$ cat config.mk
export PLATFORM = ihp-sg13g2
export DESIGN_NAME = cpu_control
export DESIGN_NICKNAME = d
export VERILOG_FILES = /design/src/rtl/cpu_control.sv
export SDC_FILE = /design/constraint.sdc
export NUM_CORES = 1
export LEC_CHECK = 0
export ABC_AREA = 1
export BUFFER_PORTS_ARGS = -buffer_cell sg13g2_buf_2
export CAP_MARGIN = 20
export CORE_AREA = 18 18 81 84
export CTS_CLUSTER_DIAMETER = 100
export DETAILED_ROUTE_END_ITERATION = 6
export DIE_AREA = 0 0 99 102
export PLACE_DENSITY_LB_ADDON = 0.2
export SLEW_MARGIN = 10
export SYNTH_ARGS = -nofsm -noshare
export SYNTH_HDL_FRONTEND = slang
export SYNTH_SLANG_ARGS = --single-unit
$ cat constraint.sdc
create_clock -name clk -period 3.2 [get_ports clk]
set_clock_uncertainty 0.1 [all_clocks]
set_input_delay 0.64 -clock clk [delete_from_list [all_inputs] [get_ports clk]]
set_output_delay 0.64 -clock clk [all_outputs]
set_load 0.02 [all_outputs]
$ cat src/rtl/cpu_control.sv
// Multicycle control FSM for the CR16-subset core: sequences FETCH/LATCH/EXEC(/LOADWB) and decodes instr in EXEC.
// Outputs are combinational from state and instr; reset forces every enable and select to 0 in the same cycle.
module cpu_control (
    input  logic        clk,
    input  logic        reset,
    input  logic [15:0] instr,
    input  logic [15:0] psr,
    output logic        pc_en,
    output logic        instr_en,
    output logic        cmp_f_en,
    output logic        of_f_en,
    output logic        z_f_en,
    output logic        rf_wr_en,
    output logic        mem_wr_en,
    output logic        addr_sel,
    output logic        alu_b_imm,
    output logic [1:0]  pc_sel,
    output logic [1:0]  wb_sel,
    output logic [1:0]  state
);

    typedef enum logic [1:0] {
        FETCH  = 2'd0,
        LATCH  = 2'd1,
        EXEC   = 2'd2,
        LOADWB = 2'd3
    } state_t;

    state_t cur;
    state_t nxt;

    logic [3:0] op;
    logic [3:0] ext;
    logic [3:0] cond;
    logic [3:0] alu_code;
    logic       is_load;
    logic       taken;
    logic       flag_c, flag_l, flag_f, flag_z, flag_n;
    logic       unused_bits;

    assign op     = instr[15:12];
    assign ext    = instr[7:4];
    assign cond   = instr[11:8];
    assign flag_c = psr[0];
    assign flag_l = psr[2];
    assign flag_f = psr[5];
    assign flag_z = psr[6];
    assign flag_n = psr[7];

    // Register operand fields and the non-flag PSR bits belong to the datapath, not this block.
    assign unused_bits = ^{psr[15:8], psr[4:3], psr[1], instr[3:0]};

    assign is_load = (op == 4'b0100) && (ext == 4'b0000);
    assign state   = cur;

    function automatic logic is_alu(input logic [3:0] c);
        return c inside {4'b0101, 4'b1001, 4'b1011, 4'b0001, 4'b0010, 4'b0011, 4'b1101};
    endfunction

    always_comb begin
        taken = 1'b0;
        case (cond)
            4'b0000: taken = flag_z;
            4'b0001: taken = !flag_z;
            4'b0010: taken = flag_c;
            4'b0011: taken = !flag_c;
            4'b0100: taken = flag_l;
            4'b0101: taken = !flag_l;
            4'b0110: taken = flag_n;
            4'b0111: taken = !flag_n;
            4'b1000: taken = flag_f;
            4'b1001: taken = !flag_f;
            4'b1010: taken = !flag_l && !flag_z;
            4'b1011: taken = flag_l || flag_z;
            4'b1100: taken = !flag_n && !flag_z;
            4'b1101: taken = flag_n || flag_z;
            4'b1110: taken = 1'b1;
            default: taken = 1'b0;
        endcase
    end

    always_comb begin
        nxt = FETCH;
        case (cur)
            FETCH:   nxt = LATCH;
            LATCH:   nxt = EXEC;
            EXEC:    nxt = is_load ? LOADWB : FETCH;
            default: nxt = FETCH;
        endcase
    end

    always_ff @(posedge clk) begin
        if (reset)
            cur <= FETCH;
        else
            cur <= nxt;
    end

    always_comb begin
        pc_en     = 1'b0;
        instr_en  = 1'b0;
        cmp_f_en  = 1'b0;
        of_f_en   = 1'b0;
        z_f_en    = 1'b0;
        rf_wr_en  = 1'b0;
        mem_wr_en = 1'b0;
        addr_sel  = 1'b0;
        alu_b_imm = 1'b0;
        pc_sel    = 2'd0;
        wb_sel    = 2'd0;
        alu_code  = (op == 4'b0000) ? ext : op;
        if (!reset) begin
            case (cur)
                LATCH: instr_en = 1'b1;
                EXEC: begin
                    pc_en = 1'b1;
                    if (op == 4'b0000 || is_alu(op)) begin
                        // R-type uses ext as the ALU code; immediate forms reuse the same nibble as op.
                        alu_b_imm = (op != 4'b0000);
                        case (alu_code)
                            4'b0101, 4'b1001: begin
                                rf_wr_en = 1'b1;
                                of_f_en  = 1'b1;
                            end
                            4'b1011: begin
                                cmp_f_en = 1'b1;
                                z_f_en   = 1'b1;
                            end
                            4'b0001, 4'b0010, 4'b0011, 4'b1101: rf_wr_en = 1'b1;
                            default: alu_b_imm = 1'b0;
                        endcase
                    end else if (op == 4'b0100) begin
                        case (ext)
                            4'b0000: begin
                                addr_sel = 1'b1;
                                pc_en    = 1'b0;
                            end
                            4'b0100: begin
                                addr_sel  = 1'b1;
                                mem_wr_en = 1'b1;
                            end
                            4'b1100: pc_sel = taken ? 2'd2 : 2'd0;
                            4'b1000: begin
                                pc_sel   = 2'd2;
                                wb_sel   = 2'd2;
                                rf_wr_en = 1'b1;
                            end
                            default: ;
                        endcase
                    end else if (op == 4'b1100) begin
                        pc_sel = taken ? 2'd1 : 2'd0;
                    end
                end
                LOADWB: begin
                    addr_sel = 1'b1;
                    wb_sel   = 2'd1;
                    rf_wr_en = 1'b1;
                    pc_en    = 1'b1;
                end
                default: ;
            endcase
        end
    end

endmodule
==> results of run 1 <==
critical path, cell delays in order:
cell and delay (ns):
buf_2 0.07, nor2_2 0.08, nand3_1 0.15, o21ai_1 0.21, inv_2 0.06, o21ai_1 0.09, nand2_1 0.06, nand2_1 0.04
buf_2 0.10
per-stage QoR:
step / instance area, um^2 / hold WS (ns)
3_5_place_dp: 1090 / 0.225
4_1_cts: 1110 / 0.232
3_3_place_gp: 1090 / 0.214
2_1_floorplan: 795 / 0.254
6_report: 1110 / 0.223
5_1_grt: 1110 / 0.260
power groups by stage:
stage	registers (mW)	logic, mW	clock network (mW)
final	0.0376	0.0349	0.0264
after global routing	0.0379	0.0401	0.0289
after CTS	0.0377	0.0352	0.0269
after detailed placement	0.0379	0.0351	0
after global placement	0.0378	0.0349	0
after floorplan	0.0386	0.0178	0
area by class of cell:
class,instances,area share [%]
Multi-Input combinational cell,66,51.1
Clock buffer,3,2.44
Tie cell,2,1.30
Sequential cell,2,8.79
Inverter,19,9.45
Timing Repair Buffer,33,26.9
cell families after synthesis:
kind of cell / after synthesis / share of synthesized area (%)
AND/OR/NAND/NOR: 54 / 57.8
buffers and inverters: 20 / 14.3
AO/OA/AOI/OAI: 11 / 12.7
flip-flops: 2 / 12.4
XOR/XNOR: 1 / 1.84
other: 1 / 0.922
final timing paths:
path / cells after the start / to / from / slack, ns
hold / removal: 1 / state[0]$_SDFF_PP0_ / state[0]$_SDFF_PP0_ / 0.22
setup / recovery: 9 / rf_wr_en / instr[12] / 0.97
hold reg to reg: 1 / state[0]$_SDFF_PP0_ / state[0]$_SDFF_PP0_ / 0.22
setup reg to reg: 4 / state[1]$_SDFF_PP0_ / state[1]$_SDFF_PP0_ / 2.34
routing by layer:
metal | part of all wire, % | track usage (%)
Metal5 | 0 | 0
Metal4 | 0 | 0
Metal3 | 48 | 5.69
Metal2 | 52 | 8.23
layout by cell type (no fill, tap or decap):
cell type / instances
buf_2: 36
nand2_1: 23
inv_1: 18
nand3_1: 9
nor2_1: 8
o21ai_1: 8
nor3_1: 5
a21oi_1: 3
nand2b_1: 3
and3_1: 2
dfrbpq_1: 2
tiehi: 2
nor3_2: 1
nor2_2: 1
nand4_1: 1
inv_2: 1
xnor2_1: 1
nand3b_1: 1
==> flow_metrics.py, run 1 <==
metrics = {
    "pwr": {
        "p_seq_share_pct": 38.0,
        "p_int_mw": 0.0693,
        "p_per_area_nw_per_um2": 88.8,
        "switching_share_pct": 29.8,
        "power_mw": 0.0989,
        "share_comb_of_total_power_pct": 35.3,
        "p_sw_mw": 0.0294,
        "peakVddDrop_v": 0.000478,
        "leakage_nw": 181,
        "p_clk_share_pct": 26.7,
    },
    "timing": {
        "period_needed_ns": 2.23,
        "tightest_slew_ns": 0.203,
        "rsz0062_at_grt": "false",
        "hold_viol_final": 0,
        "setup_viol": 0,
        "finalCritPeriodShare_pct": 69.7,
        "setup_ws_ns": 0.970,
        "drv_fanout": 0,
        "fmaxAchievable_ghz": 0.448,
        "maxSlewViolCount": 0,
        "timing.slew.headroom_pct": 91.9,
        "tns_ns": 0,
    },
    "min_path": {
        "min_path_type": "flip-flop to flip-flop",
    },
    "synthesis": {
        "ys_top_cells_by_area": "nand2_1 21%, dfrbpq_1 12%, inv_1 12%",
        "synth_top_area_share_pct": 21.2,
        "ys_warn_count": 1,
        "synth_common_cells": "23 x nand2_1, 18 x inv_1, 9 x nand3_1",
        "seq_area_frac_synth_pct": 12.4,
        "ys_seq_elements": 2,
        "post-synth-top-count-cell": "nand2_1",
        "netlist_area_um2": 787,
        "synth_top_area_cell": "nand2_1",
        "yosys_most_used_dff": "dfrbpq_1",
        "synth.distinct_cells": 18,
        "synth_cells": 89,
        "avgSynthCellArea_um2": 8.85,
    },
    "grt": {
        "first_global_vias": 684,
        "overflow": 0,
        "antenna_found_initial": 0,
        "track_usage_pct": 3.42,
        "grt_start_max_net_pins": 7,
        "grt_pass1_wl_mm": 3.87,
    },
    "detailed_routing": {
        "postRouteAntennaNets": 0,
        "drt-wirelength-per-cell_um": 18.1,
        "routed_wl_mm": 2.27,
        "via_per_inst": 4.71,
        "wl_metal3_mm": 1.09,
        "vias": 589,
        "metal4_length_um": 0,
        "drc_errors": 0,
        "wl_metal2_mm": 1.18,
        "drt-initial-drc-count": 16,
        "firstDrtPassIters": 3,
    },
    "placed_design": {
        "dpl.hpwl_mm": 2.04,
        "dp_cells": 122,
        "port_buffers": 33,
        "finalWeightedCongestion": 0.533,
        "post-place-ws_ns": 0.950,
    },
    "layout": {
        "drive_above_1_share_pct": 31.2,
        "multi_input_comb_area_um2": 570,
        "area_growth_pct": 41.5,
        "final_cells": 125,
        "fill_cells": 313,
        "antenna_cells": 0,
        "largest_register_ffs": 2,
        "final_core_util_pct": 27.8,
        "nets": 161,
        "seq_area_um2": 98.0,
    },
    "setup_path": {
        "critPathKind": "input port to output port",
        "worst-endpoint-arrival_ns": 1.49,
        "critPathMaxFanout": 4,
        "crit_path_end_kind": "output port",
        "critical_path_required_ns": 2.46,
        "critPathLaunchType": "input port",
    },
    "run": {
        "maxCapViolations": 0,
    },
    "floorplan": {
        "rows": 17,
        "die_w_um": 99,
        "io_pins": 49,
        "die_h_um": 102,
        "tap_cells": 0,
        "start_util_pct": 19.6,
        "core_area_um2": 4010,
        "die-area_um2": 10100,
    },
    "cts": {
        "cts_root_buf": "buf_2",
        "hold_buffers": 0,
        "insertion_delay_ns": 0.13,
        "cts_max_level": 1,
        "cts_setup_buffers": 0,
        "cts_sinks": 2,
        "path_clk_slew_ns": 0.02,
        "cts_tree": "built",
        "cts_buffer_depth": 2,
        "post_cts_resized": 0,
        "cts_buffers": 3,
    },
    "status": {
        "status": "finished, final reports clean",
    },
}
Power figures use the tool's default switching activity.
==> inputs of run 2 (changes only) <==
==> constraint.sdc (replaced) <==
create_clock -name clk -period 1.8 [get_ports clk]
set_clock_uncertainty 0.1 [all_clocks]
set_input_delay 0.36 -clock clk [delete_from_list [all_inputs] [get_ports clk]]
set_output_delay 0.36 -clock clk [all_outputs]
set_load 0.02 [all_outputs]
==> run 2 against run 1 <==
  * Utilization up 0.18 points
  * Setup slack worse by 0.82 ns
  * Critical path depth unchanged
  * Register-to-register slack worse by 1.4 ns
  * Largest power group unchanged
  * Highest routed layer unchanged
==> flow_metrics.py, run 2 (synthesis results as in run 1) <==
metrics = {
    "min_path": {
        "whs_path_depth": 1,
        "min_path_type": "flip-flop to flip-flop",
    },
    "detailed_routing": {
        "postRouteAntennaNets": 0,
        "drc_errors": 0,
        "via_per_inst": 5.07,
        "firstDrtPassIters": 3,
        "vias": 639,
        "drt-initial-drc-count": 14,
        "drt-wirelength-per-cell_um": 18.1,
        "routed_wl_mm": 2.28,
    },
    "setup_path": {
        "critPathKind": "input port to output port",
        "r2r_slack_ns": 0.93,
        "worst-endpoint-arrival_ns": 1.19,
        "cp.depth": 9,
        "critPathLaunchType": "input port",
        "slowest_stage": "o21ai_1",
        "ff2ff_path_depth": 5,
        "critPathMaxFanout": 4,
        "crit_path_end_kind": "output port",
        "critical_path_required_ns": 1.34,
        "critPathTopFamily": "simple AND/OR/NAND/NOR gates",
        "crit_buf_inv": 3,
        "slowest_delay_ns": 0.20,
        "path_cells": "buf_2, nor2_2, nand3_1, o21ai_1, inv_2, o21ai_1, nand2_1, nand2_1, buf_2",
    },
    "cts": {
        "insertion_delay_ns": 0.12,
        "cts_root_buf": "buf_2",
        "path_clk_slew_ns": 0.02,
        "hold_buffers": 0,
        "cts_sinks": 2,
        "cts_buffers": 3,
        "cts_max_level": 1,
        "cts_buffer_depth": 2,
        "post_cts_resized": 0,
        "cts_setup_buffers": 0,
        "cts_tree": "built",
    },
    "pwr": {
        "p_int_mw": 0.123,
        "leakage_nw": 180,
        "p_seq_share_pct": 38.1,
        "p_per_area_nw_per_um2": 156,
        "power_mw": 0.175,
        "p_sw_mw": 0.0519,
        "p_clk_share_pct": 26.1,
        "peakVddDrop_v": 0.000671,
        "switching_share_pct": 29.6,
        "share_comb_of_total_power_pct": 35.8,
    },
    "floorplan": {
        "tap_cells": 0,
        "die-area_um2": 10100,
        "start_util_pct": 19.6,
        "die_w_um": 99,
        "io_pins": 49,
        "rows": 17,
        "die_h_um": 102,
        "core_area_um2": 4010,
    },
    "grt": {
        "first_global_vias": 661,
        "grt_pass1_wl_mm": 3.72,
        "grt_start_max_net_pins": 7,
        "track_usage_pct": 3.29,
        "antenna_found_initial": 0,
        "overflow": 0,
    },
    "layout": {
        "area_growth_pct": 42.4,
        "drive_above_1_share_pct": 31.0,
        "final_common_cell": "buf_2",
        "nets": 162,
        "largest_register_ffs": 2,
        "antenna_cells": 0,
        "layout_common_cells": "36 x buf_2, 23 x nand2_1, 18 x inv_1",
        "stdcell_area_um2": 1120,
    },
    "placed_design": {
        "port_buffers": 33,
        "finalWeightedCongestion": 0.535,
        "placed_area_um2": 1090,
        "dpl.hpwl_mm": 2.04,
        "post-place-ws_ns": 0.142,
    },
    "run": {
        "maxCapViolations": 0,
    },
    "timing": {
        "tns_ns": 0,
        "setup_ws_ns": 0.153,
        "fmaxAchievable_ghz": 0.607,
        "tightest_slew_ns": 0.186,
        "period_needed_ns": 1.65,
        "setup_viol": 0,
        "hold_viol_final": 0,
        "rsz0062_at_grt": "false",
        "finalCritPeriodShare_pct": 91.5,
        "drv_fanout": 0,
        "timing.slew.headroom_pct": 92.6,
        "maxSlewViolCount": 0,
    },
    "status": {
        "status": "finished, final reports clean",
    },
}
run 2: power groups by stage:
stage                     clock, mW  combinational (mW)  sequential, mW
after CTS                    0.0466              0.0631          0.0669
after detailed placement          0              0.0628          0.0672
after global placement            0              0.0624          0.0671
after floorplan                   0              0.0317          0.0686
final                        0.0458              0.0628          0.0668
after global routing         0.0518              0.0715          0.0672
run 2: stage by stage:
step                hold slack [ns]  utilization (%)  std cells
CTS                           0.227             28.0        126
global route                  0.256             28.0        126
floorplan                     0.254                -         90
global placement              0.214             27.3        123
finish                        0.223             28.0        126
detailed placement            0.219             27.3        123
run 2: path summary, 6_finish.rpt:
check / start / to
hold / removal: state[0]$_SDFF_PP0_ / state[0]$_SDFF_PP0_
setup / recovery: instr[12] / rf_wr_en
hold reg to reg: state[0]$_SDFF_PP0_ / state[0]$_SDFF_PP0_
setup reg to reg: state[1]$_SDFF_PP0_ / state[1]$_SDFF_PP0_
run 2: final cells by class:
class	instances	area, um^2
flip-flops and latches	2	98.0
repair buffers	34	307
inverters	19	105
tie cells	2	14.5
multi-input cells	66	570
clock buffers	3	27.2
fillers	314	2890
run 2: layer usage:
layer | global-route usage [%] | vias up | wire (um)
Metal3 | 5.83 | 0 | 1170
Metal1 | - | 352 | -
Metal4 | 0 | 0 | 0
Metal2 | 7.43 | 287 | 1110
Metal5 | 0 | - | 0
==> inputs of run 3 (changes only) <==
==> constraint.sdc (replaced) <==
create_clock -name clk -period 1.55 [get_ports clk]
set_clock_uncertainty 0.1 [all_clocks]
set_input_delay 0.31 -clock clk [delete_from_list [all_inputs] [get_ports clk]]
set_output_delay 0.31 -clock clk [all_outputs]
set_load 0.02 [all_outputs]
==> run 3 against run 2 <==
  * Setup slack worse by 0.14 ns
  * Combinational power up 37%
  * Critical path type unchanged
  * Die area did not move
  * Non-clock buffer count up 5
  * First-iteration DRC count up 21%
  * Final area is 12% higher
  * Sequential power is 16% higher
  * Global-route usage is 0.094 points higher
  * Final cell count grew 4.0%
  * Flip-flop and latch count unchanged
  * Register-to-register slack got worse by 0.23 ns
  * Via count is 2.7% higher
==> flow_metrics.py, run 3 (synthesis results as in run 1) <==
metrics = {
    "status": {
        "status": "finished, final reports clean",
    },
    "setup_path": {
        "slowest_stage": "nand3_1",
        "path_cells": "buf_16, nor2_2, buf_1, nand3_1, nor3_2, nand2_2, nand2_1, a21oi_1, buf_2",
        "ff2ff_path_depth": 5,
        "critPathLaunchType": "input port",
        "critical_path_required_ns": 1.14,
        "slowest_delay_ns": 0.15,
        "worst-endpoint-arrival_ns": 1.12,
        "critPathKind": "input port to output port",
        "critPathMaxFanout": 3,
        "crit_path_end_kind": "output port",
    },
    "floorplan": {
        "core_area_um2": 4010,
        "start_util_pct": 19.6,
        "die-area_um2": 10100,
        "tap_cells": 0,
        "rows": 17,
        "die_w_um": 99,
        "die_h_um": 102,
        "io_pins": 49,
    },
    "detailed_routing": {
        "routed_wl_mm": 2.45,
        "via_per_inst": 5.01,
        "postRouteAntennaNets": 0,
        "drt-wirelength-per-cell_um": 18.7,
        "vias": 656,
        "firstDrtPassIters": 4,
        "wl_metal2_mm": 1.20,
        "drt-initial-drc-count": 17,
        "metal4_length_um": 112,
        "drc_errors": 0,
        "wl_metal3_mm": 1.14,
    },
    "pwr": {
        "leakage_nw": 177,
        "p_per_area_nw_per_um2": 173,
        "peakVddDrop_v": 0.000524,
    },
    "grt": {
        "metal3_usage_pct": 5.09,
        "grt_pass1_wl_mm": 3.79,
        "grt_start_max_net_pins": 7,
        "track_usage_pct": 3.38,
        "grt_use_metal4_pct": 0,
        "antenna_found_initial": 0,
        "overflow": 0,
        "grt_use_metal2_pct": 8.79,
        "first_global_vias": 642,
        "grt.busiest_layer": "Metal2",
    },
    "run": {
        "maxCapViolations": 0,
    },
    "placed_design": {
        "port_buffers": 33,
        "finalWeightedCongestion": 0.534,
        "dpl.hpwl_mm": 2.16,
    },
    "layout": {
        "layout_common_cells": "35 x buf_2, 21 x nand2_1, 16 x inv_1",
        "largest_register_ffs": 2,
        "drive_above_1_share_pct": 37.4,
        "antenna_cells": 0,
        "final_core_util_pct": 31.4,
        "area_growth_pct": 60.1,
        "nets": 167,
        "final_common_cell": "buf_2",
    },
    "cts": {
        "cts_root_buf": "buf_2",
        "path_clk_slew_ns": 0.02,
        "cts_tree": "built",
        "cts_sinks": 2,
        "insertion_delay_ns": 0.12,
        "cts_buffers": 3,
        "cts_buffer_depth": 2,
        "cts_max_level": 1,
    },
    "timing": {
        "drv_fanout": 0,
        "finalCritPeriodShare_pct": 99.0,
        "whs_ns": 0.228,
        "fmaxAchievable_ghz": 0.652,
        "tns_ns": 0,
        "setup_viol": 0,
        "maxSlewViolCount": 0,
        "period_needed_ns": 1.53,
        "rsz0062_at_grt": "true",
        "timing.slew.headroom_pct": 93.2,
        "tightest_slew_ns": 0.169,
        "hold_viol_final": 0,
    },
    "min_path": {
        "min_path_type": "flip-flop to flip-flop",
        "whs_path_depth": 1,
    },
}
run 3: cell type report:
type	count	area [um^2]
tie	2	14.5
multi-input combinational	66	601
timing repair buffer	39	412
fill	291	2750
sequential	2	98.0
clock buffer	3	27.2
inverter	19	109
run 3: final timing paths:
kind / from / end / slack [ns]
min reg2reg: state[0]$_SDFF_PP0_ / state[0]$_SDFF_PP0_ / 0.23
max reg2reg: state[1]$_SDFF_PP0_ / state[1]$_SDFF_PP0_ / 0.70
max: instr[12] / pc_en / 0.02
min: state[0]$_SDFF_PP0_ / state[0]$_SDFF_PP0_ / 0.23
run 3: stage by stage:
step                      cell area [um^2]  power (mW)  setup slack (ns)  std cells
after floorplan                        802       0.117            0.0854         90
after global placement                1130       0.153         -0.000654        127
after detailed placement              1130       0.154           -0.0345        127
after CTS                             1170       0.210           0.00403        131
after global routing                  1260       0.235           -0.0559        131
final                                 1260       0.218            0.0152        131
run 3: per-layer routing:
layer   up-vias  part of all wire, %
Metal1      362                    -
Metal3       20                   47
Metal5        -                    0
Metal4        0                  4.6
Metal2      274                   49
run 3: critical path, delay by kind of cell:
family,cells,cell delay [ns]
and+or+nand+nor,5,0.47
buffers and inverters,3,0.27
AOI/OAI and AO/OA,1,0.06
run 3: what timing repair did:
| action | CTS | global route |
|---|---|---|
| setup buffers | 1 | 0 |
| gates resized for setup | 0 | 11 |
| endpoints found under the setup margin | 1 | 8 |
| hold buffers | 0 | 0 |
| pin swaps | 1 | 4 |
run 3: where the power goes:
part           internal [mW]  total, mW  switching [mW]
logic                 0.0415     0.0863          0.0448
clock network         0.0375     0.0544          0.0168
registers             0.0746     0.0775         0.00290
